**src/rtl/redmule_w_sched.sv**
```systemverilog
// W-buffer scheduler: fills H rows from the streamer, then hands out tile_w
// column shifts to the engine, masking rows beyond the tile height.
`ifndef ARRAY_HEIGHT
`define ARRAY_HEIGHT 4
`endif

module redmule_w_sched #(
  parameter int unsigned Height = `ARRAY_HEIGHT,
  parameter int unsigned D      = 18,
  localparam int unsigned HW    = $clog2(Height) + 1,
  localparam int unsigned CW    = $clog2(D) + 1,
  localparam int unsigned RW    = $clog2(Height)
) (
  input  logic              clk_i,
  input  logic              rst_ni,
  input  logic              clear_i,
  input  logic              start_i,
  input  logic [HW-1:0]     tile_h_i,
  input  logic [CW-1:0]     tile_w_i,
  input  logic              w_valid_i,
  output logic              w_ready_o,
  input  logic              shift_req_i,
  output logic              shift_gnt_o,
  output logic              load_o,
  output logic              shift_o,
  output logic [HW-1:0]     height_o,
  output logic [CW-1:0]     width_o,
  output logic [Height-1:0] zero_set_o,
  output logic              busy_o,
  output logic              done_o
);

  typedef enum logic [1:0] {IDLE, FILL, DRAIN} state_t;

  state_t        state_q, state_d;
  logic [RW-1:0] row_q, row_d;
  logic [CW-1:0] col_q, col_d;
  logic [HW-1:0] height_q;
  logic [CW-1:0] width_q;
  logic          done_q, done_d;
  logic          latch;

  always_ff @(posedge clk_i or negedge rst_ni) begin
    if (!rst_ni) begin
      state_q  <= IDLE;
      row_q    <= '0;
      col_q    <= '0;
      height_q <= '0;
      width_q  <= '0;
      done_q   <= 1'b0;
    end else begin
      state_q <= state_d;
      row_q   <= row_d;
      col_q   <= col_d;
      done_q  <= done_d;
      if (latch) begin
        height_q <= tile_h_i;
        width_q  <= tile_w_i;
      end
    end
  end

  always_comb begin
    state_d   = state_q;
    row_d     = row_q;
    col_d     = col_q;
    done_d    = 1'b0;
    latch     = 1'b0;
    w_ready_o = 1'b0;
    load_o    = 1'b0;
    shift_o   = 1'b0;
    unique case (state_q)
      IDLE: begin
        if (start_i) begin
          latch = 1'b1;
          if (tile_w_i == '0 || tile_h_i == '0) done_d = 1'b1;
          else                                  state_d = FILL;
        end
      end
      FILL: begin
        w_ready_o = 1'b1;
        load_o    = w_valid_i;
        if (load_o) begin
          if (row_q == RW'(Height - 1)) begin
            row_d   = '0;
            state_d = DRAIN;
          end else begin
            row_d = row_q + RW'(1);
          end
        end
      end
      DRAIN: begin
        shift_o = shift_req_i;
        if (shift_o) begin
          if (col_q == width_q - CW'(1)) begin
            col_d   = '0;
            state_d = IDLE;
            done_d  = 1'b1;
          end else begin
            col_d = col_q + CW'(1);
          end
        end
      end
      default: state_d = IDLE;
    endcase
    // Abort overrides everything decided above, including strobes this cycle.
    if (clear_i) begin
      state_d = IDLE;
      row_d   = '0;
      col_d   = '0;
      done_d  = 1'b0;
      latch   = 1'b0;
      load_o  = 1'b0;
      shift_o = 1'b0;
    end
  end

  always_comb begin
    for (int unsigned i = 0; i < Height; i++) begin
      zero_set_o[i] = (state_q == DRAIN) && (i >= 32'(height_q));
    end
  end

  assign shift_gnt_o = shift_o;
  assign height_o    = height_q;
  assign width_o     = width_q;
  assign busy_o      = (state_q != IDLE);
  assign done_o      = done_q;

endmodule

```
**config.mk**
```make
export PLATFORM = asap7
export DESIGN_NAME = redmule_w_sched
export DESIGN_NICKNAME = d
export VERILOG_FILES = /design/src/rtl/redmule_w_sched.sv
export SDC_FILE = /design/constraint.sdc
export NUM_CORES = 1
export LEC_CHECK = 0
export ABC_AREA = 0
export BUFFER_PORTS_ARGS = -buffer_cell BUFx2_ASAP7_75t_R
export CAP_MARGIN = 20
export CELL_PAD_IN_SITES_DETAIL_PLACEMENT = 1
export CELL_PAD_IN_SITES_GLOBAL_PLACEMENT = 1
export CORE_MARGIN = 0.75
export CORE_UTILIZATION = 42
export CORNER = BC
export DETAILED_ROUTE_END_ITERATION = 12
export GPL_TIMING_DRIVEN = 0
export PLACE_DENSITY = 0.81
export SLEW_MARGIN = 40
export SYNTH_ARGS = -nofsm -noshare
export SYNTH_HDL_FRONTEND = slang
export SYNTH_SLANG_ARGS = --single-unit
```
**constraint.sdc**
```tcl
# times in ps, capacitances in fF
create_clock -name clk_i -period 265 [get_ports clk_i]
set_clock_uncertainty 20 [all_clocks]
set_input_delay 53 -clock clk_i [delete_from_list [all_inputs] [get_ports clk_i]]
set_output_delay 53 -clock clk_i [all_outputs]
set_load 5 [all_outputs]
```
**asap7_excerpts/config.mk**
```make
# Excerpt of asap7/config.mk
# A value set with ?= is a default, which the design's own settings replace.
export DONT_USE_CELLS          = *x1p*_ASAP7* *xp*_ASAP7*
export DONT_USE_CELLS          += SDF* ICG*
export IO_PLACER_H             ?= M4
export IO_PLACER_V             ?= M5
export MIN_ROUTING_LAYER       ?= M2
export MIN_CLK_ROUTING_LAYER   ?= M4
export MAX_ROUTING_LAYER       ?= M7
```
**asap7_excerpts/tech.lef**
```lef
# Excerpt of asap7/lef/asap7_tech_1x_201209.lef
LAYER M2
  TYPE ROUTING ;
  DIRECTION HORIZONTAL ;
  WIDTH 0.018 ;
  PITCH 0.045 0.036 ;
END M2
LAYER M3
  TYPE ROUTING ;
  DIRECTION VERTICAL ;
  PITCH 0.036 ;
  WIDTH 0.018 ;
END M3
LAYER M4
  TYPE ROUTING ;
  DIRECTION HORIZONTAL ;
  PITCH 0.048 ;
  WIDTH 0.024 ;
END M4
LAYER M5
  TYPE ROUTING ;
  DIRECTION VERTICAL ;
  PITCH 0.048 ;
  WIDTH 0.024 ;
END M5
LAYER M6
  TYPE ROUTING ;
  DIRECTION HORIZONTAL ;
  PITCH 0.064 ;
  WIDTH 0.032 ;
END M6
LAYER M7
  TYPE ROUTING ;
  DIRECTION VERTICAL ;
  PITCH 0.064 ;
  WIDTH 0.032 ;
  TYPE ROUTING ;
  DIRECTION VERTICAL ;
END M7
# Excerpt of asap7/lef/asap7sc7p5t_28_R_1x_220121a.lef
SITE asap7sc7p5t
  CLASS CORE ;
  SIZE 0.054 BY 0.270 ;
END asap7sc7p5t
```
**asap7_excerpts/setRC.tcl**
```tcl
# Excerpt of asap7/setRC.tcl
# Resistance in kohm and capacitance in fF, per um of wire. Final timing uses extracted values instead.
set_layer_rc -layer M2 -resistance 4.62311E-02 -capacitance 1.84542E-01
set_layer_rc -layer M3 -resistance 3.63251E-02 -capacitance 1.53955E-01
set_layer_rc -layer M4 -resistance 2.03083E-02 -capacitance 1.89434E-01
set_layer_rc -layer M5 -resistance 1.93005E-02 -capacitance 1.71593E-01
set_layer_rc -layer M6 -resistance 1.18619E-02 -capacitance 1.76146E-01
set_layer_rc -layer M7 -resistance 1.25311E-02 -capacitance 1.47030E-01
set_wire_rc -signal -resistance 3.23151E-02 -capacitance 1.73323E-01
set_wire_rc -clock -resistance 5.13971E-02 -capacitance 1.44549E-01
```
**asap7_excerpts/cells.lib**
```liberty
/* Excerpt of the cell library that the flow read, with its values unchanged. It holds, for a
   selection of cell families, the type with the most instances after synthesis (run 1). It also
   covers part of the worst setup path after synthesis (run 1). Some of that path's arcs have their
   delay table, with only the index points near the path's slews and loads. Further tables are
   examples, with their first few index points only. Units and nominal conditions, the same in each
   file, are given once. Everything else is left out. */
/* asap7/lib/NLDM/asap7sc7p5t_AO_RVT_FF_nldm_211120.lib.gz */
library (asap7sc7p5t_AO_RVT_FF_nldm_211120) {
  delay_model : table_lookup;
  capacitive_load_unit (1,ff);
  leakage_power_unit : "1pW";
  time_unit : "1ps";
  voltage_unit : "1V";
  nom_temperature : 0;
  nom_voltage : 0.77;
  operating_conditions (PVT_0P77V_0C) {
    process : 1;
    temperature : 0;
    voltage : 0.77;
  }
  lu_table_template (delay_template_7x7_x1) {
    variable_1 : input_net_transition;
    variable_2 : total_output_net_capacitance;
  }
  power_lut_template (power_template_7x7_x1) {
    variable_1 : input_transition_time;
    variable_2 : total_output_net_capacitance;
  }
  cell (AO21x1_ASAP7_75t_R) {
    area : 0.08748;
    leakage_power () {
      value : 82.0151;
    }
    pin (Y) {
      direction : output;
      function : "(A1 * A2) + (B)";
      timing () {
        related_pin : "A1";
        timing_sense : positive_unate;
        timing_type : combinational;
        cell_fall (delay_template_7x7_x1) {
          index_1 ("5, 10");
          index_2 ("0.72, 1.44");
          values ( \
            "14.2571, 16.4411", \
            "15.7496, 17.9323" \
          );
        }
      }
      internal_power () {
        related_pin : "B";
        when : "(!A1 * !A2)";
        rise_power (power_template_7x7_x1) {
          index_1 ("5, 10, 20");
          index_2 ("0.72, 1.44, 2.88");
          values ( \
            "0.124563, 0.130423, 0.135505", \
            "0.118582, 0.123404, 0.128664", \
            "0.11508, 0.119451, 0.125006" \
          );
        }
      }
    }
    pin (A1) {
      direction : input;
      capacitance : 0.620008;
    }
    pin (A2) {
      direction : input;
      capacitance : 0.634173;
    }
    pin (B) {
      direction : input;
      capacitance : 0.634463;
    }
  }
}
/* asap7/lib/NLDM/asap7sc7p5t_INVBUF_RVT_FF_nldm_220122.lib.gz */
library (asap7sc7p5t_INVBUF_RVT_FF_nldm_211120) {
  cell (INVx1_ASAP7_75t_R) {
    area : 0.04374;
    leakage_power () {
      value : 32.6162;
    }
    pin (Y) {
      direction : output;
      function : "!A";
    }
    pin (A) {
      direction : input;
      capacitance : 0.683716;
    }
  }
}
/* asap7/lib/NLDM/asap7sc7p5t_OA_RVT_FF_nldm_211120.lib.gz */
library (asap7sc7p5t_OA_RVT_FF_nldm_211120) {
  lu_table_template (delay_template_7x7_x1) {
    variable_1 : input_net_transition;
    variable_2 : total_output_net_capacitance;
  }
  cell (OAI21x1_ASAP7_75t_R) {
    area : 0.11664;
    pin (Y) {
      direction : output;
      function : "(!A1 * !A2) + (!B)";
      timing () {
        related_pin : "A2";
        timing_sense : negative_unate;
        timing_type : combinational;
        cell_rise (delay_template_7x7_x1) {
          index_1 ("5, 10, 20");
          index_2 ("1.44, 2.88");
          values ( \
            "9.5004, 13.1941", \
            "10.7015, 14.4116", \
            "12.7978, 16.8088" \
          );
        }
      }
    }
    pin (A1) {
      direction : input;
      capacitance : 1.23921;
    }
    pin (A2) {
      direction : input;
      capacitance : 1.07892;
    }
    pin (B) {
      direction : input;
      capacitance : 1.37889;
    }
  }
}
/* asap7/lib/NLDM/asap7sc7p5t_SIMPLE_RVT_FF_nldm_211120.lib.gz */
library (asap7sc7p5t_SIMPLE_RVT_FF_nldm_250407) {
  lu_table_template (delay_template_7x7) {
    variable_1 : input_net_transition;
    variable_2 : total_output_net_capacitance;
  }
  cell (AND4x1_ASAP7_75t_R) {
    area : 0.10206;
    pin (Y) {
      direction : output;
      function : "(A * B * C * D)";
      timing () {
        related_pin : "B";
        timing_sense : positive_unate;
        timing_type : combinational;
        cell_rise (delay_template_7x7) {
          index_1 ("20, 40");
          index_2 ("1.44, 2.88");
          values ( \
            "26.0965, 30.9288", \
            "29.2817, 34.2178" \
          );
        }
      }
    }
    pin (A) {
      direction : input;
      capacitance : 0.65759;
    }
    pin (B) {
      direction : input;
      capacitance : 0.613859;
    }
    pin (C) {
      direction : input;
      capacitance : 0.612111;
    }
    pin (D) {
      direction : input;
      capacitance : 0.630056;
    }
  }
  cell (NOR2x1_ASAP7_75t_R) {
    area : 0.08748;
    cell_leakage_power : 45.8729;
    leakage_power () {
      value : 45.8729;
    }
    pin (Y) {
      direction : output;
      function : "(!A * !B)";
    }
    pin (A) {
      direction : input;
      capacitance : 1.08944;
    }
    pin (B) {
      direction : input;
      capacitance : 1.10419;
    }
  }
}
/* asap7/lib/NLDM/asap7sc7p5t_SEQ_RVT_FF_nldm_220123.lib */
library (asap7sc7p5t_SEQ_RVT_FF_nldm_220123) {
  lu_table_template (delay_template_7x7) {
    variable_1 : input_net_transition;
    variable_2 : total_output_net_capacitance;
  }
  power_lut_template (passive_power_template_7x1) {
    variable_1 : input_transition_time;
  }
  cell (DFFASRHQNx1_ASAP7_75t_R) {
    area : 0.37908;
    leakage_power () {
      value : 190.671;
    }
    pin (QN) {
      direction : output;
      function : "IQN";
      timing () {
        related_pin : "CLK";
        timing_sense : non_unate;
        timing_type : rising_edge;
        cell_rise (delay_template_7x7) {
          index_1 ("5, 10");
          index_2 ("1.44, 2.88, 5.76, 11.52");
          values ( \
            "40.4758, 46.3054, 55.9834, 72.4464", \
            "42.001, 47.8334, 57.5094, 74.0094" \
          );
        }
      }
    }
    pin (CLK) {
      direction : input;
      capacitance : 0.503152;
      internal_power () {
        when : "(!D * !RESETN * !SETN * !QN)";
        rise_power (passive_power_template_7x1) {
          index_1 ("5, 10, 20");
          values ( \
            "0.3345, 0.32966, 0.324972" \
          );
        }
      }
    }
    pin (D) {
      direction : input;
      capacitance : 0.623429;
    }
    pin (RESETN) {
      direction : input;
      capacitance : 0.802909;
    }
    pin (SETN) {
      direction : input;
      capacitance : 1.16446;
    }
    ff (IQN,IQNN) {
      clear : "!SETN";
      clocked_on : "CLK";
      next_state : "!D";
      preset : "!RESETN";
    }
  }
}
```
* After elaboration in Yosys (flattened, before gate mapping) *
Cells that the tools add are included.
W data, S select, Z words.

word-level totals
  register bits after elaboration = 20
  logic and storage cells = 69

operators by class
  add/sub/neg operators = 3
  $lt $le $gt $ge = 4
  equal/unequal tests = 10
  multiplexer cells = 30
  reduce and logical (&&, ||, !) cells = 16

operator list
  cell                   count
  $mux W6                4
  $mux W2                11
  $ne A3 B3 Y1 const B   6
  $mux W1                13
  $reduce_bool A2 Y1     5
  $add A6 B1 Y6 const B  1
  $eq A6 B6 Y1           1
  $ge A1 B3 Y1 const A   2
  $ge A2 B3 Y1 const A   2
  $logic_not A6 Y1       1
  $pmux W2 S3            1
  $reduce_and A6 Y1      1
  $sub A6 B1 Y6 const B  1
  $eq A2 B2 Y1 const B   2
  $logic_and A1 B1 Y1    4
  $reduce_and A2 Y1      2
  $logic_not A3 Y1       1
  $add A2 B1 Y2 const B  1
  $eq A2 B1 Y1 const B   1
  $logic_not A2 Y1       1
  $pmux W1 S2            1
  $logic_or A1 B1 Y1     1

* Logic depth before layout (Yosys ltp) *
Gate-level depths: netlist (run 1).

  depth in word-level cells = 6
  mapped depth = 8

* Least setup slack after synthesis (run 1) *
Ideal clock, no wire load.

  path type = reg2reg
  start = reg width_q[0], in the netlist width_o[0]
  end = reg col_q[4]
  data arrival time = 192.8 ps
  data required time = 230.2 ps
  setup slack = 37.4 ps
  stages on the path, launching flop included = 8
  path buffers = 1
  path through = DFFASRHQNx1 AND4x1 XNOR2x2 AO21x1 OA211x2 BUFx6f OAI21x1 AND3x2

on the way
  word-level cells in the longest chain between the ends = 6

RTL lines
  element                   RTL line  text
  start: declaration        39        logic [CW-1:0] width_q;
  start signal: assignment  58        width_q <= tile_w_i;
  $sub A6 B1 Y6             95        if (col_q == width_q - CW'(1)) begin
  $eq A6 B6 Y1              95
  $mux W6                   95
  $mux W6                   94        if (shift_o) begin
  $mux W6                   72        unique case (state_q)
  $mux W6                   107       if (clear_i) begin
  end signal: assignment    54        col_q <= col_d;
  end: declaration          37        logic [CW-1:0] col_q, col_d;

No other way between the ends. The select of a mux whose other input is x is not followed.
A chain may end at the register's enable or synchronous reset.

* Worst setup path after layout (run 1) *
  start = reg state_q[1]
  end = out shift_o

on the way
  word-level cells in the longest chain between the ends = 3

RTL lines
  element                   RTL line  text
  start: declaration        35        state_t state_q, state_d;
  start signal: assignment  52        state_q <= state_d;
  $eq A2 B2 Y1              72
  $mux W1                   72
  $mux W1                   107
  end: declaration          25        output logic shift_o,

No other way between the ends.

* The excerpt's cells in the synthesized netlist (run 1) *
cells by type
  cell              count  area of all instances (um^2)
  DFFASRHQNx1       20     7.582
  INVx1             16     0.700
  AO21x1            13     1.137
  NOR2x1            11     0.962
  AND4x1            5      0.510
  OAI21x1           4      0.467
  other types (24)  64     6.765
  total             133    18.123

* Worst setup path after synthesis (run 1), arc by arc *
Ideal clock, no wire load.

start of the path
  path type = reg2reg
  clock arrival at the launching flip-flop = 0.0 ps

arc by arc
  cell         arc      transitions  slew at the input (ps)  fanout  output load (fF)  arc delay (ps)  output arrival (ps)
  DFFASRHQNx1  CLK->QN  rise->rise   0.0                     5       4.21              49.3            49.3
  AND4x1       B->Y     rise->rise   35.0                    3       2.23              31.2            80.4
  XNOR2x2      B->Y     rise->fall   19.8                    1       0.61              26.1            106.6
  AO21x1       A1->Y    fall->fall   7.1                     1       0.57              14.4            121.0
  OA211x2      A2->Y    fall->fall   6.5                     1       1.33              22.4            143.4
  BUFx6f       A->Y     fall->fall   11.0                    5       4.50              14.6            158.0
  OAI21x1      A2->Y    fall->rise   7.3                     4       2.44              12.6            170.6
  AND3x2       A->Y     rise->rise   19.9                    1       0.62              22.2            192.8

at the end point
  data arrival time = 192.8 ps
  data required time = 230.2 ps
  setup slack = 37.4 ps

==> implementation parameters, run 1 <==
Parameter                              Value

Status
  Outcome ... complete, no violations

Worst hold path
  Type of the tightest min-delay check ... in -> async

Timing
  Number of pins exceeding their max-slew limit in the final report ... 0
  Count of final setup violators ... 0
  Tightest Pin Transition ... 64.4 ps
  Share of the clock period used by the worst path ... 96.9%
  Fin Hold WS ... 1.65 ps
  Slew Limit Headroom ... 79.9%
  Setup WS post-layout ... 8.13 ps
  Unrepaired setup endpoints after global routing ... false
  TNS Setup ... 0 ps
  Final worst path period need ... 257 ps
  F_max ... 3890 MHz
  Number of hold violations in the final report ... 0

Setup path
  Critical Path Fanout Max ... 4
  Largest stage delay, worst path ... 47 ps
  Arrival time reported for the critical path endpoint ... 184 ps
  Critical path cell sequence ... INVx1, AND2x2, AND3x1, BUFx2, BUFx2
  Crit path top cell by count ... BUFx2_ASAP7_75t_R
  Kind of end point of the critical path ... output pin
  Logic depth of the worst register-to-register path ... 7
  Req. time, crit path ... 192 ps
  Sort of element at the start of the critical path ... flop
  Beginning of the worst register-to-register path ... width_o[1]
  Cell type of the slowest stage on the worst timing path ... DFFASRHQNx1_ASAP7_75t_R
  Worst Setup SP ... state_q[1]
  Crit Path Category ... reg -> out
  FF-to-FF End ... col_q[2]
  Setup slack on the worst flop-to-flop path ... 26 ps

Power and ir drop
  Peak supply drop ... 3.29 mV
  Fraction of power consumed by sequential logic ... 32.9%
  Internal Power ... 254 uW
  Net switching power figure ... 184 uW
  Power per Cell Area ... 18800 mW/mm2
  Share of total power in combinational logic ... 51.8%
  Clk network pwr share ... 15.4%
  Fraction of power spent switching nets ... 42.0%
  Leakage power ... 0.0118 uW

Floorplanning
  Placeable Area ... 42.3 um2
  Die ar. ... 65.1 um2
  Chip width ... 8.07 um
  Initial Utilization ... 42.8%
  Number of ports placed on the die boundary ... 34
  Die Height ... 8.07 um
  Site Rows ... 24

Synth
  Fraction of synthesis flops using an asynchronous set or reset pin ... 100%
  Area of the mapped netlist ... 18.1 um2
  Average cell area after synthesis ... 0.136 um2
  Top cells by area, synth ... DFFASRHQNx1_ASAP7_75t_R, AO21x1_ASAP7_75t_R, NOR2x1_ASAP7_75t_R
  Area share of the largest cell type after synthesis ... 41.8%
  Cell with the most instances after synthesis ... DFFASRHQNx1_ASAP7_75t_R
  Ranking of synthesized cells by instance count ... DFFASRHQNx1_ASAP7_75t_R, INVx1_ASAP7_75t_R, AO21x1_ASAP7_75t_R
  Seq/Total Area, Yosys ... 41.8%
  Gate count after technology mapping ... 133
  Count of unique library cells instantiated by Yosys ... 30
  Syn. warnings ... 1
  Library cell with the largest summed area after synthesis ... DFFASRHQNx1_ASAP7_75t_R
  Most used DFF post-synth ... DFFASRHQNx1_ASAP7_75t_R
  Number of flip-flops and latches in the synthesized netlist ... 20

Final layout
  Multi-input logic area ... 8.69 um2
  FF+latch area ... 7.58 um2
  Layout net count ... 206
  Finished Layout Cells ... 238
  Area growth syn-to-layout ... 28.2%
  Total inserted antenna cells ... 0
  Fill cells ... 337
  Fraction of final layout cells sized beyond drive strength 1 ... 40.5%
  Final core occ ... 54.9%

Clock network
  CTS H-tree depth ... 1
  Number of buffers added to fix hold violations after cts ... 0
  Clock transition at path regs ... 25 ps
  Root buffer cell ... BUFx2_ASAP7_75t_R
  Maximum buffer depth of the clock tree ... 2
  Clock latency reported for the late side of the worst-skew pair ... 34 ps
  CTS tree ... built
  Total clock sinks ... 20
  Inserted Clock Buffers ... 3

Place
  Hpwl dp ... 293 um
  Cell total after placement ... 233
  RePlAce Congestion ... 0.533
  Number of port buffers ... 33
  Placement Setup Slack ... 15.2 ps

Global routing
  Vias in the first global route ... 1486
  Wire length of the first global-routing pass ... 603 um
  Total overflow reported by the global router ... 0
  Pin count of the biggest net entering global routing ... 21
  GRT Total Usage ... 6.95%

Drt
  First-pass detailed-route iteration total ... 2
  Final antenna-violating net count ... 0
  Wire length per cell ... 1.47 um
  Post-Route WL ... 349 um
  Total via count after detailed routing ... 1353
  Average vias per placed instance ... 5.68
  DRC violation count after routing ... 0
  Number of DRC markers in iteration 0 ... 13

Job
  Number of max-capacitance violations reported ... 0
## registers in the layout, summed over array words and instances (netlist names)
signal	count
col_q	6
width_o	6
height_o	3
row_q	2
state_q	2
done_o	1
## metrics by stage
| stage | area [um2] | power, uW |
|---|---|---|
| global placement | 22.8 | 367 |
| detailed placement | 22.8 | 373 |
| floorplan | 19.0 | 323 |
| CTS | 23.2 | 440 |
| finish | 23.2 | 438 |
| global route | 23.2 | 453 |
## per-layer routing
layer / routed length, um / track usage, % / vias up
M3: 186 / 15.9 / 60
M5: 12 / 2.06 / 0
M7: 0 / 0 / -
M6: 0 / 0 / 0
M2: 128 / 13.0 / 742
M1: - / - / 532
M4: 21 / 2.46 / 19
## cells by family (layout without fill, tap and decap cells)
group | after synthesis | in the layout | synth area share (%)
buf+inv | 29 | 67 | 9.98
compound gates | 25 | 25 | 14.6
flops | 20 | 20 | 41.8
other cells | 1 | 20 | 0.241
simple gates | 50 | 50 | 26.2
xor+xnor | 8 | 8 | 7.08
## area by class of cell
cell class	count	share of cell area (%)
Timing Repair Buffer	34	10.7
Multi-Input combinational cell	83	37.4
Sequential cell	20	32.6
Tie cell	20	3.76
Tap cell	48	6.02
Inverter	21	4.27
Buffer	8	3.51
Clock buffer	4	1.69
## critical path, delay by kind of cell (launching register included)
| kind | cells | cell delay, ps |
|---|---|---|
| buffers and inverters | 3 | 54 |
| flip-flops | 1 | 47 |
| AND/OR/NAND/NOR | 2 | 48 |
## worst max-delay path by stage
stage	end	slack, ps
2_1_floorplan	col_q[4]	37
4_1_cts	shift_o	10
6_report	shift_o	8
3_5_place_dp	col_q[5]	15
3_3_place_gp	col_q[5]	18
5_1_grt	shift_o	2
## power by group through the flow
stage	Sequential, uW	Clock [uW]	Combinational, uW
finish	144	67.4	227
global route	146	71.0	237
CTS	144	67.9	228
detailed placement	148	0	225
global placement	147	0	221
floorplan	144	0	180
## layout by cell type (no fill, tap or decap), drive strengths merged, types with 6 or more instances in the layout
master	count
TIEHI	20
BUF	46
OR3	8
OR4	6
AND4	6
INV	21
AND2	7
DFFASRHQN	20
AO21	13
AND3	8
NOR2	11
## timing repair
action / CTS / global route
setup buffers: 1 / 0
setup endpoints to repair: 1 / 0
gates resized for setup: 0 / 0
(Power assumes the default switching activity.)
==> run 2: changes to the inputs <==
--- a/config.mk
+++ b/config.mk
@@ -5,17 +5,17 @@
 export SDC_FILE = /design/constraint.sdc
 export NUM_CORES = 1
 export LEC_CHECK = 0
-export ABC_AREA = 0
+export ABC_AREA = 1
 export BUFFER_PORTS_ARGS = -buffer_cell BUFx2_ASAP7_75t_R
 export CAP_MARGIN = 20
 export CELL_PAD_IN_SITES_DETAIL_PLACEMENT = 1
 export CELL_PAD_IN_SITES_GLOBAL_PLACEMENT = 1
 export CORE_MARGIN = 0.75
-export CORE_UTILIZATION = 42
+export CORE_UTILIZATION = 46
 export CORNER = BC
 export DETAILED_ROUTE_END_ITERATION = 12
 export GPL_TIMING_DRIVEN = 0
-export PLACE_DENSITY = 0.81
+export PLACE_DENSITY = 0.86
 export SLEW_MARGIN = 40
 export SYNTH_ARGS = -nofsm -noshare
 export SYNTH_HDL_FRONTEND = slang
==> constraint.sdc (replaced) <==
# times in ps, capacitances in fF
create_clock -name clk_i -period 312 [get_ports clk_i]
set_clock_uncertainty 20 [all_clocks]
set_input_delay 62.4 -clock clk_i [delete_from_list [all_inputs] [get_ports clk_i]]
set_output_delay 62.4 -clock clk_i [all_outputs]
set_load 5 [all_outputs]
==> run 2 against run 1 <==
Synthesized cell count is 28% higher; sequential power is 13% higher; non-clock buffer count is 4 lower; die area is 5.0% higher.
==> implementation parameters, run 2 <==
Parameter                              Value

Floorplanning
  Die Height ... 8.27 um (+2.5%)
  Number of ports placed on the die boundary ... 34 (unchanged)
  Die ar. ... 68.4 um2 (+5.0%)
  Placeable Area ... 43.7 um2 (+3.3%)
  Chip width ... 8.27 um (+2.5%)
  Site Rows ... 24 (unchanged)
  Initial Utilization ... 48.2% (+5.4 points)

Clock network
  Number of setup buffers added after CTS ... 0 (-1)
  Clock latency reported for the late side of the worst-skew pair ... 35 ps (about the same)
  Maximum buffer depth of the clock tree ... 2 (unchanged)
  CTS tree ... built
  Resized Gates After CTS ... 0 (unchanged)
  Inserted Clock Buffers ... 3 (unchanged)
  Clock transition at path regs ... 28 ps (+3 ps)
  Total clock sinks ... 20 (unchanged)
  CTS H-tree depth ... 1 (unchanged)
  Root buffer cell ... BUFx2_ASAP7_75t_R
  Number of buffers added to fix hold violations after cts ... 0 (unchanged)

Drt
  Wire length per cell ... 1.52 um (+3.8%)
  DRC violation count after routing ... 0 (unchanged)
  Average vias per placed instance ... 5.57 (-2.0%)
  First-pass detailed-route iteration total ... 2 (unchanged)
  Final antenna-violating net count ... 0 (unchanged)
  Number of DRC markers in iteration 0 ... 3 (-10)
  Highest layer used for signal routing ... M5
  M3 wire length ... 221 um (+19%)
  Wire length on M4 ... 32 um (+52%)
  Total via count after detailed routing ... 1527 (+13%)
  Post-Route WL ... 417 um (+19%)
  Total routed wire length on the M2 layer ... 147 um (+15%)

Final layout
  Post-route design area ... 26.0 um2 (+12%)
  Fill cells ... 368 (+9.2%)
  Layout net count ... 242 (+17%)
  Total inserted antenna cells ... 0 (unchanged)
  Most used cells in the layout excluding fill and tap cells ... BUFx2_ASAP7_75t_R, INVx1_ASAP7_75t_R, NOR2x1_ASAP7_75t_R
  Fraction of final layout cells sized beyond drive strength 1 ... 27.0% (-14 points)
  Most common cell after layout, fill and taps aside ... BUFx2_ASAP7_75t_R
  Area growth syn-to-layout ... 23.4%
  Final core occ ... 59.5% (+4.6 points)
  Finished Layout Cells ... 274 (+15%)

Setup path
  Crit Path Category ... reg -> out
  Cell type of the slowest stage on the worst timing path ... DFFASRHQNx1_ASAP7_75t_R
  Critical path cell sequence ... INVx1, NOR2x1, NAND2x1, NOR2x1, BUFx2, BUFx2
  Arrival time reported for the critical path endpoint ... 196 ps (+12 ps)
  Critical path's top delay family ... flip-flops
  Worst path buffer plus inverter count ... 3 (unchanged)
  Sort of element at the start of the critical path ... flop
  Critical Path Fanout Max ... 5 (+1)
  Kind of end point of the critical path ... output pin
  Largest stage delay, worst path ... 60 ps (+13 ps)
  Req. time, crit path ... 230 ps (+38 ps)

Job
  Number of max-capacitance violations reported ... 0 (unchanged)

Timing
  TNS Setup ... 0 ps (unchanged)
  Count of final setup violators ... 0 (unchanged)
  Share of the clock period used by the worst path ... 89.3%
  Tightest Pin Transition ... 67.6 ps (+3.25 ps)
  Number of hold violations in the final report ... 0 (unchanged)
  F_max ... 3590 MHz
  Unrepaired setup endpoints after global routing ... false
  Number of pins exceeding their max-slew limit in the final report ... 0 (unchanged)
  Final worst path period need ... 279 ps
  Slew Limit Headroom ... 78.9% (-1.0 points)

Place
  Hpwl dp ... 360 um (+23%)
  Number of port buffers ... 33 (unchanged)
  RePlAce Congestion ... 0.534 (+0.21%)
  Cell total after placement ... 270 (+16%)
  Area after DPL ... 25.7 um2 (+13%)

Synth
  Ranking of synthesized cells by instance count ... INVx1_ASAP7_75t_R, NOR2x1_ASAP7_75t_R, DFFASRHQNx1_ASAP7_75t_R
  Average cell area after synthesis ... 0.124 um2 (-9.0%)
  Area share of the largest cell type after synthesis ... 36.0% (-5.9 points)
  Syn. warnings ... 1 (unchanged)
  Area of the mapped netlist ... 21.1 um2 (+16%)
  Most used DFF post-synth ... DFFASRHQNx1_ASAP7_75t_R
  Library cell with the largest summed area after synthesis ... DFFASRHQNx1_ASAP7_75t_R
  Top cells by area, synth ... DFFASRHQNx1_ASAP7_75t_R, NOR2x1_ASAP7_75t_R, NAND2x1_ASAP7_75t_R
  Number of flip-flops and latches in the synthesized netlist ... 20 (unchanged)
  Gate count after technology mapping ... 170 (+28%)
  Fraction of synthesis flops using an asynchronous set or reset pin ... 100% (unchanged)
  Count of unique library cells instantiated by Yosys ... 23 (-23%)
  Cell with the most instances after synthesis ... INVx1_ASAP7_75t_R
  Seq/Total Area, Yosys ... 36.0% (-5.9 points)

Global routing
  GRT Total Usage ... 8.14% (+1.2 points)
  Vias in the first global route ... 1612 (+8.5%)
  Pin count of the biggest net entering global routing ... 21 (unchanged)
  Wire length of the first global-routing pass ... 698 um (+16%)
  Total overflow reported by the global router ... 0 (unchanged)

Status
  Outcome ... complete, no violations

Worst hold path
  Type of the tightest min-delay check ... in -> async

Power and ir drop
  Peak supply drop ... 3.54 mV (+7.4%)
  Leakage power ... 0.0129 uW (+8.8%)
  Power per Cell Area ... 25800 mW/mm2 (+37%)
## run 2: kinds of logic (layout without fill, tap and decap cells)
family / after synthesis / count (layout) / share of synthesized area, %
simple gates: 68 / 68 / 30.2
buf+inv: 37 / 74 / 9.20
compound gates: 34 / 34 / 16.9
flops: 20 / 20 / 36.0
xor+xnor: 10 / 10 / 7.61
other cells: 1 / 20 / 0.207
## run 2: worst register-to-register path, stage by stage, from the launching register on
cell                     delay [ps]
DFFASRHQNx1_ASAP7_75t_R          60
INVx1_ASAP7_75t_R                14
NOR2x1_ASAP7_75t_R               12
NAND2x1_ASAP7_75t_R              20
AOI21x1_ASAP7_75t_R              19
NAND3x1_ASAP7_75t_R              24
NOR2x1_ASAP7_75t_R               18
NAND2x1_ASAP7_75t_R              13
XNOR2x2_ASAP7_75t_R              26
NOR2x1_ASAP7_75t_R                8
## run 2: routing by layer
metal	GRT usage (%)	vias up
M1	-	619
M2	15.6	826
M3	18.4	64
M4	2.77	18
M5	2.27	0
M6	0	0
M7	0	-
## run 2: final timing paths
kind	endpoint	slack (ps)	from	depth (start not counted)
min reg2reg	col_q[0]	31	col_q[0]	1
max	shift_o	33	state_q[0]	6
max reg2reg	col_q[5]	66	state_q[0]	9
min in group clk_i	width_o[5]	27	tile_w_i[5]	3
min	row_q[1]	11	rst_ni	1
max in group asynchronous	col_q[4]	245	rst_ni	1
## run 2: where the power goes
group | switching [uW] | internal, uW
registers | 36.0 | 127
logic | 282 | 177
clock network | 33.2 | 15.0
## run 2: area by class of cell
class	instances	area, um2	area share [%]
buffer	5	0.510	1.96
clock buffer	3	0.219	0.841
clock inverter	1	0.0729	0.280
inverter	32	1.43	5.49
multi-input combinational	112	11.5	44.3
sequential	20	7.58	29.1
tap	48	1.40	5.38
tie	20	0.875	3.36
timing repair buffer	33	2.41	9.25
## run 2: per-stage QoR
step	worst slack, ps	total power (uW)	hold WS (ps)
3_3_place_gp	66.9	616	28.7
3_5_place_dp	61.0	627	30.9
4_1_cts	34.0	674	11.6
2_1_floorplan	84.3	545	25.5
6_report	33.4	670	10.5
5_1_grt	25.3	698	10.2
==> run 3: changes to the inputs <==
==> constraint.sdc (replaced) <==
# times in ps, capacitances in fF
create_clock -name clk_i -period 312 [get_ports clk_i]
set_clock_uncertainty 20 [all_clocks]
set_input_delay 31.2 -clock clk_i [delete_from_list [all_inputs] [get_ports clk_i]]
set_output_delay 31.2 -clock clk_i [all_outputs]
set_load 5 [all_outputs]
==> run 3 against run 2 <==
Clock power is essentially flat; fmax grew 13%; via count grew 3.8%; largest cell class unchanged.
==> implementation parameters, run 3 (synthesis gave the netlist of run 2 again) <==
Parameter                              Value

Floorplanning
  Die Height ... 8.27 um (unchanged)
  Chip width ... 8.27 um (unchanged)
  Initial Utilization ... 48.2% (unchanged)
  Die ar. ... 68.4 um2 (unchanged)
  Placeable Area ... 43.7 um2 (unchanged)
  Number of ports placed on the die boundary ... 34 (unchanged)
  Site Rows ... 24 (unchanged)

Place
  Number of port buffers ... 33 (unchanged)
  Hpwl dp ... 360 um (unchanged)
  RePlAce Congestion ... 0.534 (unchanged)
  Area after DPL ... 25.7 um2 (unchanged)

Final layout
  Layout net count ... 254 (+5.0%)
  Most common cell after layout, fill and taps aside ... BUFx2_ASAP7_75t_R
  Total inserted antenna cells ... 0 (unchanged)
  Most used cells in the layout excluding fill and tap cells ... BUFx2_ASAP7_75t_R, INVx1_ASAP7_75t_R, NOR2x1_ASAP7_75t_R
  FF+latch area ... 7.58 um2 (unchanged)
  Post-route design area ... 26.9 um2 (+3.4%)
  Area growth syn-to-layout ... 27.5%
  Fraction of final layout cells sized beyond drive strength 1 ... 30.7% (+3.7 points)
  Fill cells ... 379 (+3.0%)
  Multi-input logic area ... 11.5 um2 (unchanged)

Drt
  DRC violation count after routing ... 0 (unchanged)
  Post-Route WL ... 449 um (+7.7%)
  Number of DRC markers in iteration 0 ... 10 (+7)
  Wire length per cell ... 1.57 um (+3.2%)
  First-pass detailed-route iteration total ... 2 (unchanged)
  Average vias per placed instance ... 5.54 (-0.56%)
  Final antenna-violating net count ... 0 (unchanged)
  Total via count after detailed routing ... 1585 (+3.8%)

Global routing
  Wire length of the first global-routing pass ... 763 um (+9.3%)
  Vias in the first global route ... 1695 (+5.1%)
  Pin count of the biggest net entering global routing ... 21 (unchanged)
  Total overflow reported by the global router ... 0 (unchanged)
  GRT Total Usage ... 8.89% (+0.75 points)

Status
  Outcome ... complete, no violations

Setup path
  Crit Path Category ... reg -> out
  Req. time, crit path ... 261 ps (+31 ps)
  Kind of end point of the critical path ... output pin
  FF-to-FF End ... col_q[5]
  Beginning of the worst register-to-register path ... state_q[0]
  Logic depth of the worst register-to-register path ... 9 (unchanged)
  Arrival time reported for the critical path endpoint ... 196 ps (about the same)
  Critical Path Fanout Max ... 5 (unchanged)
  Setup slack on the worst flop-to-flop path ... 66 ps (about the same)
  Sort of element at the start of the critical path ... flop

Timing
  Number of hold violations in the final report ... 0 (unchanged)
  Unrepaired setup endpoints after global routing ... false
  Tightest Pin Transition ... 64.9 ps (-2.74 ps)
  F_max ... 4040 MHz (+13%)
  Final worst path period need ... 247 ps (-31.3 ps)
  Fin Hold WS ... 1.51 ps (-9.00 ps)
  TNS Setup ... 0 ps (unchanged)
  Count of final setup violators ... 0 (unchanged)
  Slew Limit Headroom ... 79.7% (+0.86 points)
  Number of pins exceeding their max-slew limit in the final report ... 0 (unchanged)
  Share of the clock period used by the worst path ... 79.3% (-10 points)

Power and ir drop
  Peak supply drop ... 3.53 mV (-0.27%)
  Leakage power ... 0.0134 uW (+4.1%)
  Power per Cell Area ... 25100 mW/mm2 (-2.6%)

Clock network
  Inserted Clock Buffers ... 3 (unchanged)
  CTS H-tree depth ... 1 (unchanged)
  CTS tree ... built
  Maximum buffer depth of the clock tree ... 2 (unchanged)
  Resized Gates After CTS ... 0 (unchanged)
  Clock latency reported for the late side of the worst-skew pair ... 35 ps (about the same)
  Root buffer cell ... BUFx2_ASAP7_75t_R
  Total clock sinks ... 20 (unchanged)
  Clock transition at path regs ... 27 ps (about the same)

Worst hold path
  Hold Path Stages ... 5
  Hold EP ... state_q[1]
  Origin of the worst min-delay path ... start_i
  Type of the tightest min-delay check ... in -> reg

Job
  Number of max-capacitance violations reported ... 0 (unchanged)
==> run 3: area by class of cell <==
class                   count  share of cell area (%)
multi-input cells         112                    42.8
flip-flops and latches     20                    28.2
repair buffers             45                    12.2
inverters                  32                    5.31
well taps                  48                    5.21
tie cells                  20                    3.25
plain buffers               5                    1.90
clock buffers               3                   0.813
clock inverters             1                   0.271
==> run 3: per-layer routing <==
layer	track usage, %	wire (um)	vias to the layer above
M4	2.40	28	18
M3	21.1	252	63
M7	0	0	-
M1	-	-	643
M2	16.9	157	861
M6	0	0	0
M5	1.94	11	0
==> run 3: worst max-delay path by stage <==
stage | start | endpoint | slack [ps] | depth (start not counted)
3_5_place_dp | state_q[0] | col_q[5] | 72 | 9
5_1_grt | state_q[0] | shift_o | 56 | 6
4_1_cts | state_q[0] | shift_o | 65 | 6
2_1_floorplan | state_q[0] | col_q[5] | 90 | 9
6_report | state_q[0] | shift_o | 65 | 6
3_3_place_gp | state_q[0] | col_q[5] | 78 | 9
==> run 3: repair_timing <==
item / CTS / global route
endpoints found under the setup margin: 0 / 0
hold endpoints to repair: 30 / 0
setup buffers: 0 / 0
hold buffers: 12 / 0
==> run 3: worst max-delay path: stages, from the launching register on <==
cell and delay [ps]:
DFFASRHQNx1_ASAP7_75t_R 59, INVx1_ASAP7_75t_R 14, NOR2x1_ASAP7_75t_R 12, NAND2x1_ASAP7_75t_R 20, NOR2x1_ASAP7_75t_R 19, BUFx2_ASAP7_75t_R 18, BUFx2_ASAP7_75t_R 18
==> run 3: where the power goes <==
group	total [uW]	internal [uW]	switching, uW
Combinational	463	179	284
Sequential	163	127	35.7
Clock	48.0	15.0	33.0
Total	674	321	353
==> run 3: through the flow <==
step / setup WS, ps / std cells / total power (uW) / util, %
global placement: 77.7 / 270 / 616 / 58.8
CTS: 65.2 / 286 / 677 / 61.5
finish: 64.7 / 286 / 674 / 61.5
detailed placement: 72.4 / 270 / 627 / 58.8
global route: 56.4 / 286 / 703 / 61.5
floorplan: 90.1 / 189 / 545 / -
